[src/rtl/jk_count_seq_if.sv]
// Control/status bundle between the jk excitation sequencer and its user/bank.
// Handshake: there is no valid/ready pairing; every signal is level-sampled on each clk rising edge and ready only reports RUN.
interface jk_count_seq_if #(
    parameter int WIDTH = 4
);
    logic             en;
    logic             up;
    logic             load;
    logic [WIDTH-1:0] din;
    logic [WIDTH-1:0] q_in;
    logic [WIDTH-1:0] j;
    logic [WIDTH-1:0] k;
    logic             ready;
    logic             tc;
    logic             wrap;
    logic             err;
    logic             state_dbg;

    modport master (
        output en, up, load, din, q_in,
        input  j, k, ready, tc, wrap, err, state_dbg
    );

    modport slave (
        input  en, up, load, din, q_in,
        output j, k, ready, tc, wrap, err, state_dbg
    );
endinterface

[src/rtl/jk_count_seq.sv]
// Computes J/K excitation for a reset-less jk flip-flop bank so it counts modulo MODULUS.
// Also clears the bank after reset, and flags wrap-around and illegal bank states.
module jk_count_seq #(
    parameter int WIDTH   = 4,
    parameter int MODULUS = 10
) (
    input logic          clk,
    input logic          rst,
    jk_count_seq_if.slave bus
);
    localparam logic [0:0]       S_CLR = 1'b0;
    localparam logic [0:0]       S_RUN = 1'b1;
    localparam logic [WIDTH:0]   MOD   = (WIDTH+1)'(MODULUS);
    localparam logic [WIDTH:0]   MAX   = (WIDTH+1)'(MODULUS - 1);
    localparam logic [WIDTH-1:0] MAXW  = WIDTH'(MODULUS - 1);
    localparam logic [WIDTH-1:0] ONE   = WIDTH'(1);

    logic [0:0]       state_q, state_d;
    logic             wrap_q, wrap_d;
    logic             err_q, err_d;
    logic [WIDTH:0]   q_ext, din_ext;
    logic [WIDTH-1:0] nxt, j_c, k_c;
    logic             illegal, at_max, at_zero, ready_c, tc_c, clr;

    always_comb begin
        q_ext   = {1'b0, bus.q_in};
        din_ext = {1'b0, bus.din};
        illegal = (q_ext >= MOD);
        at_max  = (q_ext == MAX);
        at_zero = (q_ext == '0);
        ready_c = (state_q == S_RUN);
        tc_c    = ready_c & bus.en & ~bus.load & ~illegal & (bus.up ? at_max : at_zero);

        state_d = S_RUN;
        err_d   = err_q;
        wrap_d  = tc_c;
        nxt     = bus.q_in;
        clr     = 1'b0;

        if (state_q == S_CLR) begin
            clr = 1'b1;
        end else if (illegal) begin
            clr   = 1'b1;
            err_d = 1'b1;
        end else if (bus.load) begin
            // An out-of-range load value holds the count rather than being clipped.
            if (din_ext < MOD) nxt = bus.din;
            else               err_d = 1'b1;
        end else if (bus.en) begin
            if (bus.up) nxt = at_max  ? '0   : bus.q_in + ONE;
            else        nxt = at_zero ? MAXW : bus.q_in - ONE;
        end

        // Minimal JK form: only changing bits get J or K, never both.
        j_c = clr ? '0 : (nxt & ~bus.q_in);
        k_c = clr ? '1 : (~nxt & bus.q_in);
    end

    always_ff @(posedge clk or posedge rst) begin
        if (rst) begin
            state_q <= S_CLR;
            wrap_q  <= 1'b0;
            err_q   <= 1'b0;
        end else begin
            state_q <= state_d;
            wrap_q  <= wrap_d;
            err_q   <= err_d;
        end
    end

    assign bus.j         = j_c;
    assign bus.k         = k_c;
    assign bus.ready     = ready_c;
    assign bus.tc        = tc_c;
    assign bus.wrap      = wrap_q;
    assign bus.err       = err_q;
    assign bus.state_dbg = state_q;
endmodule

[src/flat_wrapper.sv]
// flat-port wrapper written by rule: the top's interface ports become plain ports
module jk_count_seq_flat 
#(
    parameter int WIDTH   = 4,
    parameter int MODULUS = 10
)
  (clk, rst, bus_en, bus_up, bus_load, bus_din, bus_q_in, bus_j, bus_k, bus_ready, bus_tc, bus_wrap, bus_err, bus_state_dbg);
  jk_count_seq_if #(.WIDTH(WIDTH)) bus_i ();
  input logic clk;
  input logic rst;
  input wire logic [$bits(bus_i.en)-1:0] bus_en;
  input wire logic [$bits(bus_i.up)-1:0] bus_up;
  input wire logic [$bits(bus_i.load)-1:0] bus_load;
  input wire logic [$bits(bus_i.din)-1:0] bus_din;
  input wire logic [$bits(bus_i.q_in)-1:0] bus_q_in;
  output wire logic [$bits(bus_i.j)-1:0] bus_j;
  output wire logic [$bits(bus_i.k)-1:0] bus_k;
  output wire logic [$bits(bus_i.ready)-1:0] bus_ready;
  output wire logic [$bits(bus_i.tc)-1:0] bus_tc;
  output wire logic [$bits(bus_i.wrap)-1:0] bus_wrap;
  output wire logic [$bits(bus_i.err)-1:0] bus_err;
  output wire logic [$bits(bus_i.state_dbg)-1:0] bus_state_dbg;
  assign bus_i.en = bus_en;
  assign bus_i.up = bus_up;
  assign bus_i.load = bus_load;
  assign bus_i.din = bus_din;
  assign bus_i.q_in = bus_q_in;
  assign bus_j = bus_i.j;
  assign bus_k = bus_i.k;
  assign bus_ready = bus_i.ready;
  assign bus_tc = bus_i.tc;
  assign bus_wrap = bus_i.wrap;
  assign bus_err = bus_i.err;
  assign bus_state_dbg = bus_i.state_dbg;
  jk_count_seq #(.WIDTH(WIDTH), .MODULUS(MODULUS)) u_core (.clk(clk), .rst(rst), .bus(bus_i));
endmodule
[config.mk]
export PLATFORM = ihp-sg13g2
export DESIGN_NAME = jk_count_seq_flat
export DESIGN_NICKNAME = d
export VERILOG_FILES = /design/src/rtl/jk_count_seq_if.sv /design/src/rtl/jk_count_seq.sv /design/src/flat_wrapper.sv
export SDC_FILE = /design/constraint.sdc
export NUM_CORES = 1
export LEC_CHECK = 0
export BUFFER_PORTS_ARGS = -buffer_cell sg13g2_buf_2
export CAP_MARGIN = 20
export CORE_AREA = 24 24 87 90
export CTS_CLUSTER_SIZE = 6
export DETAILED_ROUTE_END_ITERATION = 6
export DIE_AREA = 0 0 111 114
export MAX_ROUTING_LAYER = Metal4
export SLEW_MARGIN = 20
export SYNTH_ARGS = -nofsm -noshare
export SYNTH_HDL_FRONTEND = slang
export SYNTH_SLANG_ARGS = --single-unit
[constraint.sdc]
create_clock -name clk -period 1 [get_ports clk]
set_input_delay 0.05 -clock clk [delete_from_list [all_inputs] [get_ports clk]]
set_output_delay 0.05 -clock clk [all_outputs]
set_load 0.01 [all_outputs]
# Yosys cells after proc, flatten, opt, wreduce, memory -nomap -nowiden

Cells that the tools add are included.

Register bits after elaboration: 3
Input port bits: 13
Output and inout bits: 13
Logic and storage cells: 38

Add/sub/neg operators: 2
Order comparisons: 2
Eq/ne operators: 2
Mux-type cells: 16
Bitwise operators: 10
Reduce and logical (&&, ||, !) cells: 3

Operators by type and width:

| cell                                                                    | number |
|---|---|
| 4-bit two-way mux                                                       | 10 |
| 4-bit AND                                                               | 2 |
| 4-bit inverter                                                          | 2 |
| 1-bit two-way mux                                                       | 6 |
| 4-bit by 1-bit adder with 4-bit output, second input constant           | 1 |
| 1-bit AND                                                               | 4 |
| 4-bit equality test, second input constant                              | 1 |
| 4-bit greater-or-equal comparator, second input constant                | 1 |
| 4-bit zero test                                                         | 1 |
| 4-bit less-than comparator, second input constant                       | 1 |
| 4-bit by 1-bit subtractor with 4-bit output, second input constant      | 1 |
| 3-bit AND reduction                                                     | 1 |
| 2-bit by 1-bit inequality test with 1-bit output, second input constant | 1 |
| 1-bit inverter                                                          | 2 |
| 2-bit nonzero test                                                      | 1 |

# Logic depth before layout (Yosys ltp)

Gate-level depths: netlist of the first run.

Word-level depth: 10
Depth in mapped cells: 5
Mapped depth without buffers: 4

# Worst setup path after synthesis of the first run

No wires, ideal clock.

Path kind: input port to output port
Start: input port bus_q_in[1]
End: output port bus_j[2]
Arrival: 0.610 ns
Required time: 0.950 ns
Path slack: 0.340 ns
Stages on the path: 5
Path buffers: 1
Cells stage by stage: buf_8 -> or3_1 -> o21ai_1 -> a221oi_1 -> nor3_1

Cells in the longest elaborated chain, start to end: 9

Ends and longest elaborated chain:

| what                                                                | RTL line                               | RTL |
|---|---|---|
| start: declaration                                                  | flat_wrapper.sv:15                     | `input wire logic [$bits(bus_i.q_in)-1:0] bus_q_in;` |
| 4-bit by 1-bit subtractor with 4-bit output (tied with other cells) | jk_count_seq.sv:51                     | `else nxt = at_zero ? MAXW : bus.q_in - ONE;` |
| 4-bit two-way mux, on equally long branches                         | jk_count_seq.sv:51, jk_count_seq.sv:50 |  |
| 4-bit two-way mux                                                   | jk_count_seq.sv:50                     | `if (bus.up) nxt = at_max ? '0 : bus.q_in + ONE;` |
| 4-bit two-way mux                                                   | jk_count_seq.sv:49                     | `end else if (bus.en) begin` |
| 4-bit two-way mux                                                   | jk_count_seq.sv:45                     | `end else if (bus.load) begin` |
| 4-bit two-way mux                                                   | jk_count_seq.sv:42                     | `end else if (illegal) begin` |
| 4-bit two-way mux                                                   | jk_count_seq.sv:40                     | `if (state_q == S_CLR) begin` |
| 4-bit AND                                                           | jk_count_seq.sv:55                     | `j_c = clr ? '0 : (nxt & ~bus.q_in);` |
| 4-bit two-way mux *                                                 | jk_count_seq.sv:55                     |  |
| end: declaration                                                    | flat_wrapper.sv:16                     | `output wire logic [$bits(bus_i.j)-1:0] bus_j;` |

Mark *: on every way between the ends. The rest lies on a longest branch, timed or not.

# Worst setup path in the final report of the first run

Start: input port bus_q_in[0]
End: output port bus_j[1]

The elaborated chain is that of the path after synthesis.

==> impl_results.md, run 1 <==
- Status: finished clean
- N_diodes: 0
- Seq/Total Area, Yosys: 0.176
- Initial antenna violation count: 0
- Setup crit start kind: primary input
- Vias/cell: 5.67
- Final Wtd Congestion: 0.638
- Setup violators final: 0
- CTS Buf Count: 3
- First-pass GRT wire length: 3.61 mm
- Worst reg2reg path startpoint: u_core.bus.ready$_DFF_PP0_
- Setup TNS: 0 ps
- Worst Path Buf+Inv: 3
- Worst-path fanout max: 8
- Largest cells by area after synthesis: dfrbpq_1 (18%), o21ai_1 (12%), nand2b_1 (8.7%)
- Min Tclk post-route: 862 ps
- Synthesized instance count: 77
- Die Y: 114 µm
- Post-Synthesis Cell Area: 836 µm²
- Synth-to-Final Area Change: 28.8%
- Max Cap Violations: 0
- Post-CTS setup repair buffer count: 0
- H-tree depth: 1
- Worst slew pin tran: 176 ps
- Final net count: 121
- Final Slew Violations: 0
- Routed Wire Length: 2.42 mm
- Syn_area_per_cell: 10.9 µm²
- Register bit total from synthesis: 3
- Worst path max stage delay: 150 ps
- Root buffer cell: buf_2
- Most numerous cell on the critical path: buf_2
- Max Root-Sink Buffers: 2
- Floorplan row count: 16
- # fillers: 282
- RSZ-0062 raised after global routing: no
- Crit-path leading delay family: buffers and inverters
- Final worst-path setup slack: 138 ps
- Iteration count of the initial detailed-routing pass: 4
- Final Non-Filler Cells: 107
- Area of the core region: 3800 µm²
- Share of the synthesized area in the top cell type: 0.176
- Pleak: 0.172 µW
- Syn nets: 90
- Clk sinks: 3
- Post-cts sizing count: 0
- Peak Freq: 1160 MHz
- Worst-Skew Late Latency: 130 ps
- DP Area: 1050 µm²
- Clk_skew: 1.57 ps
- Post-synth top area cell: dfrbpq_1
- Largest net degree at the start of global routing: 9
- Max-fanout violation count: 0
- Ports: 26
- Die Area: 12700 µm²
- Worst VDD drop: 1930 µV
- Chip Width: 111 µm
- GRT Total Usage: 0.0357
- Yosys warning count: 1
- HP Class: primary input to asynchronous set/reset pin
- Slew headroom: 0.930
- Initial Util: 0.220
- Crit path capture type: output port
- Worst setup path start: bus_q_in[0]
- Post-route DRC: 0
- Fin area: 1080 µm²
- Post-route ant nets: 0
- IO Port Bufs: 25
- Synth cell types: 24
- Post-synth top cells: o21ai_1 (11), nand2_1 (8), nand2b_1 (8)
- Top_reg_cell synth: dfrbpq_1
- Iteration-0 DRC Markers: 34
- Hold buffers post-CTS: 0
- DP HPWL: 2.07 mm
- DR vias: 607
- PD cells: 354 nW/µm²
- Cell Chain, Critical Path: buf_2 > buf_1 > or2_1 > a21oi_1 > a22oi_1 > nor3_1 > buf_2
- WP data required: 950 ps
- Count leader, synth: o21ai_1
- Total power: 382 µW
- Critical path class: primary input to output port
- Fin crit share: 0.862
- Clk slew on worst S/H paths: 30 ps
- Inst Count DP: 103
- Well-Tap Cells: 0
- Placement Setup Slack: 141 ps
- WL/cell: 22.6 µm
- Vias in the first global route: 618
- Final Hold Viols: 0
- Worst Path Arrival: 810 ps
- Ratio of cells with drive above 1 in the final layout: 0.262
- CTS tree: done
- GR Overflow Total: 0
- CP max-delay cell: or2_1
-- layout make-up --
class | count | area (µm²) | share of cell area
inverter | 5 | 27.2 | 0.0253
tie | 1 | 7.26 | 0.00673
sequential | 3 | 147 | 0.136
multi-input combinational | 64 | 601 | 0.557
clock buffer | 3 | 27.2 | 0.0253
timing repair buffer | 30 | 263 | 0.244
clock inverter | 1 | 5.44 | 0.00505
-- power breakdown --
group          switching, µW  total (µW)  internal, µW
clock network           35.9        97.5          61.4
registers               1.57         159           157
logic                   70.6         125          54.9
total                    108         382           274
-- through the flow --
stage	util	hold WS [ps]
4_1_cts	0.283	163
3_3_place_gp	0.275	274
5_1_grt	0.283	161
6_report	0.283	162
3_5_place_dp	0.275	276
2_1_floorplan	-	139
-- metal layers --
layer / wire length (µm) / vias up / track usage
Metal1: - / 328 / -
Metal2: 1270 / 270 / 0.0640
Metal3: 1110 / 9 / 0.0412
Metal4: 31 / 0 / 0
Metal5: 0 / - / -
-- cells in the final DEF, fill, tap and decap left out, drive strengths merged --
| cell | netlist | layout |
|---|---|---|
| tiehi | 1 | 1 |
| nand2 | 8 | 8 |
| xnor2 | 1 | 1 |
| dfrbpq | 3 | 3 |
| nor3 | 7 | 7 |
| o21ai | 11 | 11 |
| and3 | 2 | 2 |
| a221oi | 2 | 2 |
| or2 | 1 | 1 |
| inv | 5 | 6 |
| nor2 | 3 | 3 |
| buf | 4 | 33 |
| a21oi | 6 | 6 |
| or3 | 1 | 1 |
| and2 | 2 | 2 |
| nor4 | 1 | 1 |
| nor2b | 3 | 3 |
| a22oi | 2 | 2 |
| nand2b | 8 | 8 |
| a21o | 2 | 2 |
| nand3 | 4 | 4 |
-- path summary, 6_finish.rpt --
check | cells past startpoint | slack [ps] | end
worst min register to register | 1 | 280 | u_core.bus.err$_DFFE_PP0P_
worst max register to register | 1 | 530 | u_core.bus.wrap$_DFF_PP0_
min in group clk | 3 | 190 | u_core.bus.wrap$_DFF_PP0_
max in group asynchronous | 2 | 820 | u_core.bus.wrap$_DFF_PP0_
worst min-delay path | 2 | 160 | u_core.bus.ready$_DFF_PP0_
worst max-delay path | 7 | 140 | bus_j[1]
-- flip-flops by register name, indices dropped and copies added, names as in the netlist --
register and count:
u_core.bus.err 1, u_core.bus.ready 1, u_core.bus.wrap 1
-- cell families (layout without fill, tap and decap cells) --
group / after synthesis / in the layout / synth area share
simple gates: 40 / 40 / 0.425
xor+xnor: 1 / 1 / 0.0174
compound gates: 23 / 23 / 0.275
buf+inv: 9 / 39 / 0.0976
flops: 3 / 3 / 0.176
other cells: 1 / 1 / 0.00868
Note: power is estimated with default switching activity, not from simulation.
==> inputs of run 2 (changes only) <==
- ABC_AREA: not set -> 1
==> run 2 against run 1 <==
Against the previous run: combinational power rose by 10%; utilization rose by 0.48 points; sequential share of layout area fell by 0.060 points; clock power rose by 1%; area after synthesis fell by 4.6%; critical path type is now register to output port; setup slack got worse by 18 ps; non-clock buffer count did not move; via count fell by 2.8%; clock skew fell by 0.60 ps; critical endpoint is now bus_k[3]; register-to-register slack got worse by 220 ps.
==> impl_results.md, run 2 <==
- Multiplexer share of the synthesized area: 0
- Iteration-0 DRC Markers: 51
- N_diodes: 0
- Synth-to-Final Area Change: 37.3%
- Well-Tap Cells: 0
- DR vias: 590
- Post-Synthesis Cell Area: 798 µm²
- Synthesized instance count: 81
- Largest cells by area after synthesis: dfrbpq_1 (18%), nand2_1 (17%), nor2_1 (11%)
- Initial Util: 0.210
- Post-synth top cells: nand2_1 (19), nor2_1 (12), inv_1 (7), nand3_1 (7)
- Simple-Gate Fraction of Synth Area: 0.609
- Storage element area: 149 µm²
- Syn_area_per_cell: 9.86 µm²
- DP Area: 1020 µm²
- Ratio of cells with drive above 1 in the final layout: 0.360
- Worst Path Arrival: 830 ps
- Total power: 397 µW
- Final Wtd Congestion: 0.624
- Commonest non-fill, non-tap cell in the layout: buf_2
- Routed Wire Length: 2.41 mm
- Max Cap Violations: 0
- Iteration count of the initial detailed-routing pass: 4
- Worst reg2reg path depth: 4
- CP max-delay cell: dfrbpq_2
- Top_reg_cell synth: dfrbpq_1
- Worst hold margin: 158 ps
- Fin crit share: 0.880
- Status: finished clean
- Compound-cell area share of the yosys netlist: 0.0999
- Worst VDD drop: 3710 µV
- WP data required: 950 ps
- First-pass GRT wire length: 3.64 mm
- Area of the multi-input gates: 588 µm²
- Yosys warning count: 1
- CTS tree: done
- GR Overflow Total: 0
- Chip Width: 111 µm
- PD cells: 362 nW/µm²
- Setup crit start kind: register
- Die Area: 12700 µm²
- H-tree depth: 1
- Max-fanout violation count: 0
- Fin area: 1100 µm²
- Worst Path Buf+Inv: 1
- Clk slew on worst S/H paths: 30 ps
- Final Hold Viols: 0
- Setup violators final: 0
- Register bit total from synthesis: 3
- Share of the synthesized area in the top cell type: 0.184
- Final Slew Violations: 0
- Post-route ant nets: 0
- IO Port Bufs: 25
- Ports: 26
- Worst slew pin tran: 143 ps
- Floorplan row count: 16
- Root buffer cell: buf_2
- Cell Chain, Critical Path: nand2_2 > nor3_1 > nand3_1 > nand2_1 > buf_2
- Worst-Skew Late Latency: 130 ps
- Initial antenna violation count: 0
- GRT Total Usage: 0.0364
- Crit path capture type: output port
- Final Util: 0.288
- Seq/Total Area, Yosys: 0.184
- Max Root-Sink Buffers: 2
- Xor and xnor area share after synthesis: 0.0182
- Final net count: 128
- Critical path class: register to output port
- Clk_skew: 0.976 ps
- Worst reg2reg path endpoint: u_core.bus.wrap$_DFF_PP0_
- Die Y: 114 µm
- Min Tclk post-route: 880 ps
- # fillers: 292
- Post-synth top area cell: dfrbpq_1
- Count leader, synth: nand2_1
- CTS Buf Count: 3
- Largest family of logic cells by synthesized area: simple AND/OR/NAND/NOR gates
- Largest net degree at the start of global routing: 8
- Vias in the first global route: 556
- Most frequent cells in the layout: buf_2 (28), nand2_1 (19), nor2_1 (11)
- Worst reg2reg path startpoint: u_core.bus.ready$_DFF_PP0_
- HP Class: primary input to asynchronous set/reset pin
- Worst path max stage delay: 210 ps
- Peak Freq: 1140 MHz
- Post-route DRC: 0
- Area of the core region: 3800 µm²
- Worst-path fanout max: 5
- Vias/cell: 5.18
- Crit-path leading delay family: simple AND/OR/NAND/NOR gates
- Slew headroom: 0.943
- DP HPWL: 2.11 mm
- Syn nets: 94
- WL/cell: 21.1 µm
- Pleak: 0.169 µW
- Clk sinks: 3
- Synth cell types: 20
- Reg2reg setup slack: 310 ps
## run 2: cell count changes in the layout (fill, tap and decap cells not counted), sizes merged, moves of 4 or more
cell and change:
nand2 +16, nor2 +11, o21ai -9, nand2b -5, inv +4
## run 2: cells by family (layout without fill, tap and decap cells)
group,after synthesis,after routing
buffers and inverters,10,43
DFF,3,3
AOI/OAI and AO/OA,8,8
and+or+nand+nor,58,58
other,1,1
xor gates and xnor gates,1,1
## run 2: worst max path at each step
stage,start,endpoint,slack [ps],depth (start not counted)
after floorplan,u_core.bus.ready$_DFF_PP0_,u_core.bus.wrap$_DFF_PP0_,240,4
after global placement,bus_q_in[1],bus_k[2],120,9
after detailed placement,bus_q_in[2],bus_j[2],90,11
after CTS,u_core.bus.ready$_DFF_PP0_,bus_j[2],20,7
after global routing,bus_q_in[0],bus_k[1],-4,9
final,u_core.bus.ready$_DFF_PP0_,bus_k[3],120,5
## run 2: per-stage QoR
stage	TNS, ps	setup slack [ps]	cells
4_1_cts	0	16.5	109
3_5_place_dp	0	93.0	105
2_1_floorplan	0	236	81
6_report	0	120	114
3_3_place_gp	0	121	105
5_1_grt	-3.87	-3.87	114
## run 2: metal layers
metal   track usage  routed length, µm
Metal4            0                 62
Metal2       0.0760               1410
Metal5            -                  0
Metal3       0.0341                939
## run 2: worst register-to-register path, stage delays in order, from the launching register on
cell      delay, ps
dfrbpq_2        210
nand2_2          90
inv_4            60
nand2_2          60
nor3_1          130
## run 2: area by class of cell
| type | instances | share of cell area |
|---|---|---|
| inverter | 9 | 0.0513 |
| multi-input combinational | 67 | 0.536 |
| clock buffer | 3 | 0.0248 |
| sequential | 3 | 0.136 |
| timing repair buffer | 30 | 0.240 |
| clock inverter | 1 | 0.00497 |
| tie | 1 | 0.00662 |
## run 2: timing repair
action	CTS	global route
setup buffers	0	5
hold buffers	0	0
setup endpoints to repair	0	5
hold endpoints to repair	0	0
resized for setup	0	3
## run 2: report_power, final
| group | switching [µW] | total, µW | internal (µW) |
|---|---|---|---|
| clock network | 37.2 | 98.8 | 61.4 |
| logic | 77.1 | 138 | 60.4 |
| registers | 1.79 | 161 | 159 |
==> inputs of run 3 (changes only) <==
- RECOVER_POWER: not set -> 100
==> run 3 against run 2 <==
Against the previous run: global-route usage is the same; cell count is the same; combinational power shrank 3%; critical path type unchanged; total power shrank 0.65%; clock skew grew 1.9 ps.
==> impl_results.md, run 3 (synthesized netlist as in run 2, its figures left out) <==
- DR vias: 591
- Final net count: 128
- Worst reg2reg path startpoint: u_core.bus.ready$_DFF_PP0_
- Ratio of cells with drive above 1 in the final layout: 0.272
- Max Root-Sink Buffers: 2
- Area of the core region: 3800 µm²
- Iteration count of the initial detailed-routing pass: 4
- Clk sinks: 3
- Post-route DRC: 0
- Max Cap Violations: 0
- Worst-path fanout max: 5
- WL/cell: 21.1 µm
- Largest net degree at the start of global routing: 8
- Wl on Metal2: 1.40 mm
- Final Slew Violations: 0
- Worst reg2reg path depth: 4
- Total power: 394 µW
- Inst Count DP: 105
- Worst reg2reg path endpoint: u_core.bus.wrap$_DFF_PP0_
- Status: finished clean
- Slew headroom: 0.943
- WL Metal3: 949 µm
- CTS Buf Count: 3
- Setup violators final: 0
- Initial Util: 0.210
- GRT Total Usage: 0.0364
- Seq pwr share: 0.407
- Post-route ant nets: 0
- Die Area: 12700 µm²
- Initial antenna violation count: 0
- Well-Tap Cells: 0
- Clock share of power: 0.254
- Peak Freq: 1120 MHz
- Routed Wire Length: 2.40 mm
- Worst VDD drop: 3780 µV
- Metal4 WL: 55 µm
- Vias/cell: 5.18
- Combinational share of power: 0.339
- Critical path class: register to output port
- Max-fanout violation count: 0
- IO Port Bufs: 25
- # fillers: 297
- CTS tree: done
- Die Y: 114 µm
- Clk_skew: 2.84 ps
- Setup crit start kind: register
- Reg2reg setup slack: 310 ps
- PD cells: 366 nW/µm²
- Final Non-Filler Cells: 114
- N_diodes: 0
- WP data required: 950 ps
- H-tree depth: 1
- Crit path capture type: output port
- Commonest non-fill, non-tap cell in the layout: nand2_1
- Pleak: 0.168 µW
- Min Tclk post-route: 895 ps
- Worst slew pin tran: 143 ps
- Sw Ratio: 0.297
- Most frequent cells in the layout: nand2_1 (19), buf_2 (18), buf_1 (15)
- Chip Width: 111 µm
- Floorplan row count: 16
- Iteration-0 DRC Markers: 60
- Clk slew on worst S/H paths: 30 ps
- DP HPWL: 2.11 mm
- Ports: 26
- Final Wtd Congestion: 0.624
- Vias in the first global route: 556
- Worst-Skew Late Latency: 130 ps
- First-pass GRT wire length: 3.64 mm
- HP Class: primary input to asynchronous set/reset pin
- Hold buffers post-CTS: 0
- Root buffer cell: buf_2
- Synth-to-Final Area Change: 35.0%
- Final Util: 0.283
- Power Internal: 277 µW
- GR Overflow Total: 0
- Worst Path Arrival: 850 ps
- Net switching power: 117 µW
- Fin crit share: 0.895
- Final Hold Viols: 0
==> run 3: changes by cell type in the layout (fill, tap and decap cells not counted) <==
cell / previous run / this run
buf_1: 5 / 15
buf_2: 28 / 18
==> run 3: per-layer routing <==
layer | vias up | track usage | share of wire
Metal1 | 320 | - | -
Metal3 | 11 | 0.0341 | 0.39
Metal2 | 260 | 0.0760 | 0.58
Metal5 | - | - | 0
Metal4 | 0 | 0 | 0.023
==> run 3: worst max path at each step <==
stage	from	end	cells after the start
3_3_place_gp	bus_q_in[1]	bus_k[2]	9
2_1_floorplan	u_core.bus.ready$_DFF_PP0_	u_core.bus.wrap$_DFF_PP0_	4
5_1_grt	bus_q_in[0]	bus_k[1]	9
3_5_place_dp	bus_q_in[2]	bus_j[2]	11
4_1_cts	u_core.bus.ready$_DFF_PP0_	bus_j[2]	7
6_report	u_core.bus.ready$_DFF_PP0_	bus_k[3]	5
==> run 3: repair_timing <==
action | in CTS | in global routing
gates resized for setup | 0 | 3
setup buffers | 0 | 5
endpoints found under the hold margin | 0 | 0
endpoints found under the setup margin | 0 | 5
==> run 3: final cells by class <==
class                           instances  area, µm²  area share
Inverter                                9       56.2      0.0522
Clock inverter                          1       5.44     0.00505
Sequential cell                         3        149       0.138
Clock buffer                            3       27.2      0.0253
Timing Repair Buffer                   30        245       0.227
Tie cell                                1       7.26     0.00673
Multi-Input combinational cell         67        588       0.545
==> run 3: worst max-delay path: stages (launching register included) <==
cell and delay [ps]:
dfrbpq_2 210, nand2_2 90, nor3_1 160, nand3_1 110
nand2_1 40, buf_1 100
==> run 3: through the flow <==
stage | hold slack [ps] | cell area (µm²) | setup TNS (ps) | worst slack, ps
after floorplan | 138 | 798 | 0 | 236
after global placement | 274 | 1020 | 0 | 121
after detailed placement | 284 | 1020 | 0 | 93.0
after CTS | 160 | 1050 | 0 | 16.5
after global routing | 152 | 1080 | -3.87 | -3.87
final | 156 | 1080 | 0 | 105
==> run 3: power by group through the flow <==
stage / clock, µW / combinational, µW / sequential, µW
3_5_place_dp: 0 / 133 / 161
4_1_cts: 99.8 / 133 / 160
6_report: 100 / 134 / 161
3_3_place_gp: 0 / 131 / 161
5_1_grt: 113 / 150 / 161
2_1_floorplan: 0 / 74.5 / 161
